==> src/rtl/acq_shift_pkg.sv <==
// Shared types, widths and the block-floating-point shift rule for the acquisition peak path.
// calc_shift returns the smallest shift whose biased-rounded peak still fits target_width bits.
package acq_shift_pkg;
    localparam int SHIFT_W = 4;
    localparam int DATA_W  = 10;

    typedef enum logic [1:0] {
        ST_FILL,
        ST_CALC,
        ST_DRAIN
    } acq_state_e;

    function automatic logic [SHIFT_W-1:0] calc_shift(input logic [DATA_W-1:0] peak,
                                                       input int target_width);
        int   len;
        int   s0;
        int   sh;
        logic all_ones;
        len = 0;
        for (int i = 0; i < DATA_W; i++) begin
            if (peak[i]) len = i + 1;
        end
        s0 = (len > target_width) ? len - target_width : 0;
        sh = s0;
        if (s0 > 0) begin
            // Kept bits plus the rounding bit all set: rounding would carry out of the field.
            all_ones = 1'b1;
            for (int i = 0; i < DATA_W; i++) begin
                if (i >= s0 - 1 && i <= s0 + target_width - 1 && !peak[i]) all_ones = 1'b0;
            end
            if (all_ones) sh = s0 + 1;
        end
        if (sh > DATA_W) sh = DATA_W;
        return sh[SHIFT_W-1:0];
    endfunction
endpackage

==> src/rtl/acq_frame_ram.sv <==
// Single-frame sample store: one write port, one synchronous read port with 1-cycle latency.
// The read register holds its value when no read is issued, so it doubles as the output register.
module acq_frame_ram
    import acq_shift_pkg::*;
#(
    parameter int DEPTH = 64,
    parameter int AW    = 6
) (
    input  logic              clk,
    input  logic              rst,
    input  logic              wr_en_i,
    input  logic [AW-1:0]     wr_addr_i,
    input  logic [DATA_W-1:0] wr_data_i,
    input  logic              rd_en_i,
    input  logic [AW-1:0]     rd_addr_i,
    output logic [DATA_W-1:0] rd_data_o
);
    logic [DATA_W-1:0] mem_q [DEPTH];
    logic [DATA_W-1:0] rd_data_q;

    always_ff @(posedge clk) begin
        if (wr_en_i) mem_q[wr_addr_i] <= wr_data_i;
    end

    always_ff @(posedge clk) begin
        if (rst) begin
            rd_data_q <= '0;
        end else if (rd_en_i) begin
            rd_data_q <= mem_q[rd_addr_i];
        end
    end

    assign rd_data_o = rd_data_q;
endmodule

==> src/rtl/acq_peak_shift_ctrl.sv <==
// Buffers a frame, finds its peak, replays it with a fitting shift; first output 2 cycles after last input, outputs hold under stall.
// ACQ_PEAK_PINGPONG_EN: two banks so filling overlaps draining; otherwise input stalls from CALC until the frame drains.
module acq_peak_shift_ctrl
    import acq_shift_pkg::*;
#(
    parameter int FRAME_LEN    = 64,
    parameter int TARGET_WIDTH = 4
) (
    input  logic               clk,
    input  logic               rst,
    input  logic               in_valid,
    output logic               in_ready,
    input  logic [DATA_W-1:0]  in_data,
    output logic               out_valid,
    input  logic               out_ready,
    output logic [DATA_W-1:0]  out_data,
    output logic [SHIFT_W-1:0] shift_bit,
    output logic               out_last
);
    localparam int            AW   = (FRAME_LEN > 1) ? $clog2(FRAME_LEN) : 1;
    localparam logic [AW-1:0] LAST = AW'(FRAME_LEN - 1);

    acq_state_e         state_q;
    logic [AW-1:0]      wr_cnt_q;
    logic [AW-1:0]      rd_cnt_q;
    logic [AW-1:0]      rd_cnt_d;
    logic [AW-1:0]      rd_addr;
    logic [SHIFT_W-1:0] shift_q;
    logic               out_valid_q;
    logic               out_last_q;
    logic [DATA_W-1:0]  peak_d;
    logic               in_xfer;
    logic               out_xfer;

    assign in_xfer   = in_valid & in_ready;
    assign out_xfer  = out_valid_q & out_ready;
    assign rd_cnt_d  = rd_cnt_q + 1'b1;
    assign out_valid = out_valid_q;
    assign out_last  = out_last_q;
    assign shift_bit = shift_q;

`ifdef ACQ_PEAK_PINGPONG_EN
    logic               wr_bank_q;
    logic               rd_bank_q;
    logic               nb;
    logic [1:0]         full_q;
    logic [DATA_W-1:0]  peak_q [2];
    logic [SHIFT_W-1:0] bank_shift_q [2];
    logic [DATA_W-1:0]  rd_data [2];
    logic [1:0]         rd_en;
    logic               fill_done;
    logic               rd_free;

    assign nb        = ~rd_bank_q;
    assign in_ready  = ~full_q[wr_bank_q];
    assign fill_done = in_xfer && (wr_cnt_q == LAST);
    assign peak_d    = (in_data > peak_q[wr_bank_q]) ? in_data : peak_q[wr_bank_q];
    assign out_data  = rd_data[rd_bank_q];
    // A bank is reusable once its last address has been read into the output register.
    assign rd_free   = (state_q == ST_DRAIN) && out_xfer && !out_last_q && (rd_cnt_d == LAST);

    always_comb begin
        rd_en   = '0;
        rd_addr = rd_cnt_d;
        if (state_q == ST_CALC) begin
            rd_en[rd_bank_q] = 1'b1;
            rd_addr          = '0;
        end else if (state_q == ST_DRAIN && out_xfer) begin
            if (!out_last_q) begin
                rd_en[rd_bank_q] = 1'b1;
            end else if (full_q[nb]) begin
                rd_en[nb] = 1'b1;
                rd_addr   = '0;
            end
        end
    end

    for (genvar b = 0; b < 2; b++) begin : g_bank
        acq_frame_ram #(.DEPTH(FRAME_LEN), .AW(AW)) u_ram (
            .clk       (clk),
            .rst       (rst),
            .wr_en_i   (in_xfer && (wr_bank_q == 1'(b))),
            .wr_addr_i (wr_cnt_q),
            .wr_data_i (in_data),
            .rd_en_i   (rd_en[b]),
            .rd_addr_i (rd_addr),
            .rd_data_o (rd_data[b])
        );
    end

    always_ff @(posedge clk) begin
        if (rst) begin
            state_q         <= ST_FILL;
            wr_cnt_q        <= '0;
            rd_cnt_q        <= '0;
            wr_bank_q       <= 1'b0;
            rd_bank_q       <= 1'b0;
            full_q          <= '0;
            peak_q[0]       <= '0;
            peak_q[1]       <= '0;
            bank_shift_q[0] <= '0;
            bank_shift_q[1] <= '0;
            shift_q         <= '0;
            out_valid_q     <= 1'b0;
            out_last_q      <= 1'b0;
        end else begin
            if (in_xfer) begin
                wr_cnt_q           <= wr_cnt_q + 1'b1;
                peak_q[wr_bank_q]  <= peak_d;
                if (wr_cnt_q == LAST) begin
                    full_q[wr_bank_q]       <= 1'b1;
                    bank_shift_q[wr_bank_q] <= calc_shift(peak_d, TARGET_WIDTH);
                    wr_bank_q               <= ~wr_bank_q;
                end
            end
            if (rd_free) begin
                full_q[rd_bank_q] <= 1'b0;
                peak_q[rd_bank_q] <= '0;
            end
            case (state_q)
                ST_FILL: begin
                    if (full_q[rd_bank_q] || (fill_done && wr_bank_q == rd_bank_q)) state_q <= ST_CALC;
                end
                ST_CALC: begin
                    shift_q     <= bank_shift_q[rd_bank_q];
                    out_valid_q <= 1'b1;
                    out_last_q  <= 1'b0;
                    rd_cnt_q    <= '0;
                    state_q     <= ST_DRAIN;
                end
                ST_DRAIN: begin
                    if (out_xfer) begin
                        if (!out_last_q) begin
                            rd_cnt_q   <= rd_cnt_d;
                            out_last_q <= (rd_cnt_d == LAST);
                        end else begin
                            rd_bank_q  <= nb;
                            rd_cnt_q   <= '0;
                            out_last_q <= 1'b0;
                            if (full_q[nb]) begin
                                shift_q <= bank_shift_q[nb];
                            end else begin
                                out_valid_q <= 1'b0;
                                state_q     <= (fill_done && wr_bank_q == nb) ? ST_CALC : ST_FILL;
                            end
                        end
                    end
                end
                default: state_q <= ST_FILL;
            endcase
        end
    end
`else
    logic [DATA_W-1:0] peak_q;
    logic              rd_en;

    assign in_ready = (state_q == ST_FILL);
    assign peak_d   = (in_data > peak_q) ? in_data : peak_q;
    assign rd_en    = (state_q == ST_CALC) || (state_q == ST_DRAIN && out_xfer && !out_last_q);
    assign rd_addr  = (state_q == ST_CALC) ? '0 : rd_cnt_d;

    acq_frame_ram #(.DEPTH(FRAME_LEN), .AW(AW)) u_ram (
        .clk       (clk),
        .rst       (rst),
        .wr_en_i   (in_xfer),
        .wr_addr_i (wr_cnt_q),
        .wr_data_i (in_data),
        .rd_en_i   (rd_en),
        .rd_addr_i (rd_addr),
        .rd_data_o (out_data)
    );

    always_ff @(posedge clk) begin
        if (rst) begin
            state_q     <= ST_FILL;
            wr_cnt_q    <= '0;
            rd_cnt_q    <= '0;
            peak_q      <= '0;
            shift_q     <= '0;
            out_valid_q <= 1'b0;
            out_last_q  <= 1'b0;
        end else begin
            case (state_q)
                ST_FILL: begin
                    if (in_xfer) begin
                        wr_cnt_q <= wr_cnt_q + 1'b1;
                        peak_q   <= peak_d;
                        if (wr_cnt_q == LAST) state_q <= ST_CALC;
                    end
                end
                ST_CALC: begin
                    shift_q     <= calc_shift(peak_q, TARGET_WIDTH);
                    out_valid_q <= 1'b1;
                    out_last_q  <= 1'b0;
                    rd_cnt_q    <= '0;
                    state_q     <= ST_DRAIN;
                end
                ST_DRAIN: begin
                    if (out_xfer) begin
                        if (!out_last_q) begin
                            rd_cnt_q   <= rd_cnt_d;
                            out_last_q <= (rd_cnt_d == LAST);
                        end else begin
                            out_valid_q <= 1'b0;
                            out_last_q  <= 1'b0;
                            peak_q      <= '0;
                            wr_cnt_q    <= '0;
                            rd_cnt_q    <= '0;
                            state_q     <= ST_FILL;
                        end
                    end
                end
                default: state_q <= ST_FILL;
            endcase
        end
    end
`endif
endmodule
==> config.mk <==
export PLATFORM = ihp-sg13g2
export DESIGN_NAME = acq_peak_shift_ctrl
export DESIGN_NICKNAME = d
export VERILOG_FILES = /design/src/rtl/acq_shift_pkg.sv /design/src/rtl/acq_frame_ram.sv /design/src/rtl/acq_peak_shift_ctrl.sv
export SDC_FILE = /design/constraint.sdc
export NUM_CORES = 1
export LEC_CHECK = 0
export ABC_AREA = 1
export ABC_CLOCK_PERIOD_IN_PS = 2950
export BUFFER_PORTS_ARGS = -buffer_cell sg13g2_buf_4
export CAP_MARGIN = 20
export CORE_MARGIN = 20
export CORE_UTILIZATION = 29
export DETAILED_ROUTE_END_ITERATION = 8
export HOLD_SLACK_MARGIN = 0.15
export PLACE_DENSITY_LB_ADDON = 0.12
export SKIP_LAST_GASP = 1
export SYNTH_ARGS = -nofsm -noshare
export SYNTH_HDL_FRONTEND = slang
export SYNTH_SLANG_ARGS = --single-unit
==> constraint.sdc <==
create_clock -name clk -period 2.95 [get_ports clk]
set_clock_uncertainty 0.05 [all_clocks]
set_input_delay 0.295 -clock clk [delete_from_list [all_inputs] [get_ports clk]]
set_output_delay 0.295 -clock clk [all_outputs]
set_load 0.02 [all_outputs]
==> impl_metrics.env, run 1 <==
export IMPL_final_common_cell="nand2_1"
export IMPL_finalCritPeriodShare_pct=90.8
export IMPL_dpl_cell_count=4750
export IMPL_cpPeakStageDelay_ns=0.26
export IMPL_post_route_min_period_ns=2.68
export IMPL_post_route_drc_count=0
export IMPL_hpwlAfterDp_um=124000
export IMPL_grt_max_degree=17
export IMPL_dieWidth_um=500
export IMPL_layout_common_cells="nand2_1, o21ai_1, dfrbpq_1, tiehi, buf_1"
export IMPL_syn_cell_area_sq_um=61400
export IMPL_power_density_nw_per_um2=304
export IMPL_failed_checks="max-fanout violations"
export IMPL_ios=31
export IMPL_clock_sinks=679
export IMPL_multi_input_area_sq_um=23400
export IMPL_seq_area_frac_synth_pct=54.2
export IMPL_cp_slowest_cell="dfrbpq_1"
export IMPL_rsz0062_at_grt="false"
export IMPL_fmax_mhz=373
export IMPL_rows=120
export IMPL_cts_clk_slew_worst_paths_ns=0.03
export IMPL_path_class="reg -> reg"
export IMPL_routabilityCongestion=0.467
export IMPL_maxCapViolations=0
export IMPL_cts_resized=0
export IMPL_path_buf_inv=4
export IMPL_cts_tree="built"
export IMPL_final_nets=4882
export IMPL_synth_largest_area_cell="dfrbpq_1"
export IMPL_areaGrowthSynthToFinish_pct=17.6
export IMPL_status="finished with violations"
export IMPL_first_pass_iters=4
export IMPL_critPathLaunchType="flop"
export IMPL_start_util_pct=29.4
export IMPL_antenna_found_initial=1
export IMPL_slew_headroom_pct=71.4
export IMPL_via_per_inst=5.78
export IMPL_finalSetupTns_ns=0
export IMPL_wl_um=161000
export IMPL_p_leak_uw=8.81
export IMPL_tightest_slew_ns=0.718
export IMPL_fillers=13701
export IMPL_avgRoutedWirePerCell_um=33.0
export IMPL_finalNonFillerCells=4879
export IMPL_insertion_delay_ns=0.36
export IMPL_cp_max_fo=7
export IMPL_use_metal2_pct=18.0
export IMPL_cp_common_cell="buf_1"
export IMPL_synth_avg_cell_area_sq_um=15.8
export IMPL_seqCellArea_sq_um=33300
export IMPL_grt_use_total_pct=8.18
export IMPL_synth_seq_cells=679
export IMPL_place_port_buffers=29
export IMPL_hold_class="reg -> reg"
export IMPL_die_y_um=500
export IMPL_grt_pass1_wl_um=229000
export IMPL_drv_fanout=1
export IMPL_synth_distinct_cells=33
export IMPL_htree_levels=4
export IMPL_setup_viol=0
export IMPL_synth_ff_type="dfrbpq_1"
export IMPL_crit_arrival_ns=2.85
export IMPL_cp_top_family="buffers and inverters"
export IMPL_cp_required_ns=3.13
export IMPL_top_usage_layer="Metal2"
export IMPL_cts_made_buffers=102
export IMPL_grt_overflow=0
export IMPL_cts_root_buf="buf_16"
export IMPL_final_antenna_net_count=0
export IMPL_hold_viol=0
export IMPL_maxSlewViolCount=0
export IMPL_core_sq_um=209000
export IMPL_yosys_top_cells_area="dfrbpq_1, o21ai_1, nand2_1, nand2b_1, a21oi_1"
export IMPL_die_area_sq_um=250000
export IMPL_tap_cell_count=0
export IMPL_synth_top_area_share_pct=54.2
export IMPL_crit_chain="nand2_2, nand2_1, nand2_2, nor2_2, buf_1, buf_1, buf_1, buf_1, nand2b_1, a21oi_1, o21ai_1, nand3_1, and2_1, o21ai_1, a21oi_1, a21oi_1"
export IMPL_ir_drop_uv=8840
export IMPL_syn_inst=3884
export IMPL_grt_pass1_vias=28780
export IMPL_layout_drive_gt1_share_pct=5.17
export IMPL_use_metal4_pct=0.0165
export IMPL_vias=28189
export IMPL_cp_end_kind="flop"
export IMPL_metal3_usage_pct=14.9
export IMPL_synth_warnings=1
export IMPL_clockBufferDepth=3
export IMPL_drt_iter0_markers=1076
-- tightest hold or removal path: cells and delay by family, from the launching register on --
kind            cells  cell delay, ns
flops               1            0.17
simple gates        1            0.04
compound gates      1            0.04
-- where the power goes --
part / switching [uW] / internal, uW / total (uW)
Clock: 2960 / 5560 / 8530
Combinational: 446 / 188 / 635
Sequential: 62.5 / 12700 / 12800
Total: 3470 / 18500 / 21900
-- layer usage --
| layer | wire (um) | vias up |
|---|---|---|
| Metal1 | - | 14786 |
| Metal2 | 78800 | 13069 |
| Metal3 | 79800 | 334 |
| Metal4 | 2310 | 0 |
| Metal5 | 0 | - |
-- worst paths after layout --
check                                                  start                              end  slack [ns]  depth (start not counted)
worst max-delay path                rd_cnt_q[1]$_SDFFE_PP0P_  u_ram.rd_data_o[9]$_SDFFE_PP0P_        0.27                         16
worst min-delay path            u_ram.mem_q[63][0]$_DFFE_PP_     u_ram.mem_q[63][0]$_DFFE_PP_        0.23                          2
worst max register to register      rd_cnt_q[1]$_SDFFE_PP0P_  u_ram.rd_data_o[9]$_SDFFE_PP0P_        0.27                         16
worst min register to register  u_ram.mem_q[63][0]$_DFFE_PP_     u_ram.mem_q[63][0]$_DFFE_PP_        0.23                          2
-- stage by stage --
step                      hold WS [ns]  utilization, %  power, uW  area, sq um  setup slack, ns
final                            0.234            34.6      21900        72200            0.271
after global routing             0.244            34.6      22500        72200           0.0963
after CTS                        0.214            34.6      22000        72200           0.0683
after detailed placement         0.228            32.0      13500        66800            0.100
after global placement           0.225            32.0      13500        66800            0.103
after floorplan                  0.216               -      13300        66300             1.41
-- synth_stat cells (all sizes together) (17+ instances only) --
| cell type | number |
|---|---|
| nor3 | 66 |
| a22oi | 39 |
| dfrbpq | 679 |
| nand2 | 844 |
| buf | 374 |
| nor2 | 91 |
| inv | 118 |
| nand2b | 281 |
| nor2b | 40 |
| a21o | 22 |
| o21ai | 832 |
| nand3 | 173 |
| a21oi | 266 |
| a221oi | 17 |
-- state kept, by name, indices dropped and copies added, names as in the netlist --
register	count
u_ram.mem_q	640
shift_bit	3
rd_cnt_q	6
u_ram.rd_data_o	10
peak_q	10
state_q	2
out_last	1
out_valid	1
wr_cnt_q	6
-- repair_timing --
action / CTS / global route
setup endpoints to repair: 0 / 5
hold buffers: 12 / 0
hold endpoints to repair: 15 / 0
setup buffers: 0 / 2
-- logic make-up after synthesis --
family | count (synthesis) | share of synthesized area (%)
and+or+nand+nor | 1522 | 19.9
AOI/OAI and AO/OA | 1176 | 17.8
DFF | 679 | 54.2
buffers and inverters | 492 | 7.70
muxes | 10 | 0.296
xor gates and xnor gates | 3 | 0.0710
other | 2 | 0.0237
-- area by class of cell --
cell class              count  share of cell area (%)
diodes                      1                 0.00754
clock buffers             113                    7.10
clock inverters             1                 0.00754
inverters                 118                   0.990
multi-input cells        2711                    32.4
flip-flops and latches    679                    46.1
tie cells                 680                    6.84
repair buffers            576                    6.60
Power figures use the tool's default switching activity.
==> inputs of run 2 (changes only) <==
Settings changed: CELL_PAD_IN_SITES_DETAIL_PLACEMENT set to 0, CELL_PAD_IN_SITES_GLOBAL_PLACEMENT set to 1.
==> run 2 against run 1 <==
Net effect:
- the run still ends with max-fanout violations unresolved
- total power grew 0.32%
- cell count grew 0.41%
- clock-buffer cell count is the same
- critical path depth is the same
- fmax shrank 0.40%
- combinational power grew 2%
- routed wire length grew 3.8%
- register-to-register slack is essentially flat
- largest power group unchanged
==> impl_metrics.env, run 2 (synthesis gave the netlist of run 1 again) <==
export IMPL_metal2_length_um=82400
export IMPL_hold_viol=0
export IMPL_tightest_slew_ns=0.864
export IMPL_vias=28180
export IMPL_grt_overflow=0
export IMPL_power_density_nw_per_um2=304
export IMPL_p_leak_uw=8.79
export IMPL_top_register="u_ram.mem_q"
export IMPL_core_sq_um=209000
export IMPL_cp_required_ns=3.13
export IMPL_ios=31
export IMPL_cts_tree="built"
export IMPL_first_pass_iters=5
export IMPL_top_layer_used="Metal5"
export IMPL_areaGrowthSynthToFinish_pct=17.9
export IMPL_holdWs_ns=0.233
export IMPL_final_core_util_pct=34.7
export IMPL_avgRoutedWirePerCell_um=34.1
export IMPL_status="finished with violations"
export IMPL_maxCapViolations=0
export IMPL_largest_reg_flops=640
export IMPL_wl_um=167000
export IMPL_finalCritPeriodShare_pct=91.2
export IMPL_cts_root_buf="buf_16"
export IMPL_final_antenna_net_count=0
export IMPL_hpwlAfterDp_um=128000
export IMPL_post_route_drc_count=0
export IMPL_layout_common_cells="nand2_1, o21ai_1, dfrbpq_1, tiehi, buf_1"
export IMPL_route_metal3_wl_um=82900
export IMPL_fmax_mhz=372
export IMPL_p_total_uw=22000
export IMPL_final_common_cell="nand2_1"
export IMPL_setup_ws_ns=0.260
export IMPL_die_area_sq_um=250000
export IMPL_ir_drop_uv=13300
export IMPL_path_class="reg -> reg"
export IMPL_drv_fanout=2
export IMPL_dieWidth_um=500
export IMPL_setup_viol=0
export IMPL_grt_pass1_vias=29381
export IMPL_grt_pass1_wl_um=238000
export IMPL_die_y_um=500
export IMPL_tap_cell_count=0
export IMPL_rows=120
export IMPL_post_route_min_period_ns=2.69
export IMPL_htree_levels=4
export IMPL_slew_headroom_pct=65.5
export IMPL_layout_drive_gt1_share_pct=5.10
export IMPL_drt_iter0_markers=1211
export IMPL_cp_max_fo=8
export IMPL_clock_sinks=679
export IMPL_reg2regPathDepth=16
export IMPL_final_nets=4902
export IMPL_cp_end_kind="flop"
export IMPL_min_path_cells=2
export IMPL_hold_class="reg -> reg"
export IMPL_antenna_found_initial=0
export IMPL_clockBufferDepth=3
export IMPL_start_util_pct=29.4
export IMPL_place_port_buffers=29
export IMPL_rsz0062_at_grt="true"
export IMPL_dp_slack_ns=-0.212
export IMPL_grt_use_total_pct=8.55
export IMPL_insertion_delay_ns=0.37
export IMPL_crit_arrival_ns=2.87
export IMPL_route_metal4_wl_um=1630
export IMPL_failed_checks="max-fanout violations"
export IMPL_cts_made_buffers=102
export IMPL_critPathLaunchType="flop"
export IMPL_maxSlewViolCount=0
export IMPL_cts_clk_slew_worst_paths_ns=0.03
export IMPL_via_per_inst=5.75
export IMPL_routabilityCongestion=0.470
export IMPL_grt_max_degree=17
[run 2: changes by cell type in the layout (fill, tap and decap cells not counted), sizes merged]
cell | before | now
buf | 677 | 697
[run 2: worst max-delay path: stages, from the launching register on]
cell and delay (ns):
dfrbpq_1 0.29, nand2_2 0.16, nand2_1 0.08, nand2_2 0.13, nor2_2 0.08, buf_4 0.14
buf_2 0.22, buf_8 0.15, buf_1 0.10, buf_1 0.19, nor2_1 0.07, o21ai_1 0.13
a21o_1 0.16, o21ai_1 0.09, a21oi_1 0.22, a21oi_1 0.19, a21oi_1 0.10
[run 2: area by class of cell]
cell class              count  area (sq um)
diodes                      1          5.44
repair buffers            596          4910
inverters                 118           715
flip-flops and latches    679         33300
fillers                 13745        136000
multi-input cells        2711         23400
tie cells                 680          4940
clock inverters             1          5.44
clock buffers             113          5130
[run 2: final timing paths]
path | slack, ns | startpoint | endpoint
max reg2reg | 0.26 | rd_cnt_q[0]$_SDFFE_PP0P_ | u_ram.rd_data_o[9]$_SDFFE_PP0P_
min | 0.23 | u_ram.mem_q[59][3]$_DFFE_PP_ | u_ram.mem_q[59][3]$_DFFE_PP_
max | 0.26 | rd_cnt_q[0]$_SDFFE_PP0P_ | u_ram.rd_data_o[9]$_SDFFE_PP0P_
min reg2reg | 0.23 | u_ram.mem_q[59][3]$_DFFE_PP_ | u_ram.mem_q[59][3]$_DFFE_PP_
[run 2: per-layer routing]
| metal | global-route usage, % | vias up |
|---|---|---|
| Metal1 | - | 14839 |
| Metal2 | 18.8 | 13101 |
| Metal3 | 15.6 | 227 |
| Metal5 | 0 | - |
| Metal4 | 0.0115 | 13 |
[run 2: through the flow]
step	instances	TNS, ns	cell area, sq um
floorplan	4562	0	66300
global placement	4770	0	67000
detailed placement	4771	-1.15	67000
CTS	4898	0	72300
global route	4898	-0.0144	72300
finish	4899	0	72300
[run 2: report_power, final]
part | switching, uW | internal, uW
clock | 3010 | 5560
sequential | 69.4 | 12700
combinational | 461 | 187
[run 2: what timing repair did]
action / CTS / global route
hold buffers: 12 / 0
setup buffers: 1 / 0
endpoints found under the hold margin: 26 / 0
resized for setup: 2 / 3
endpoints found under the setup margin: 9 / 2
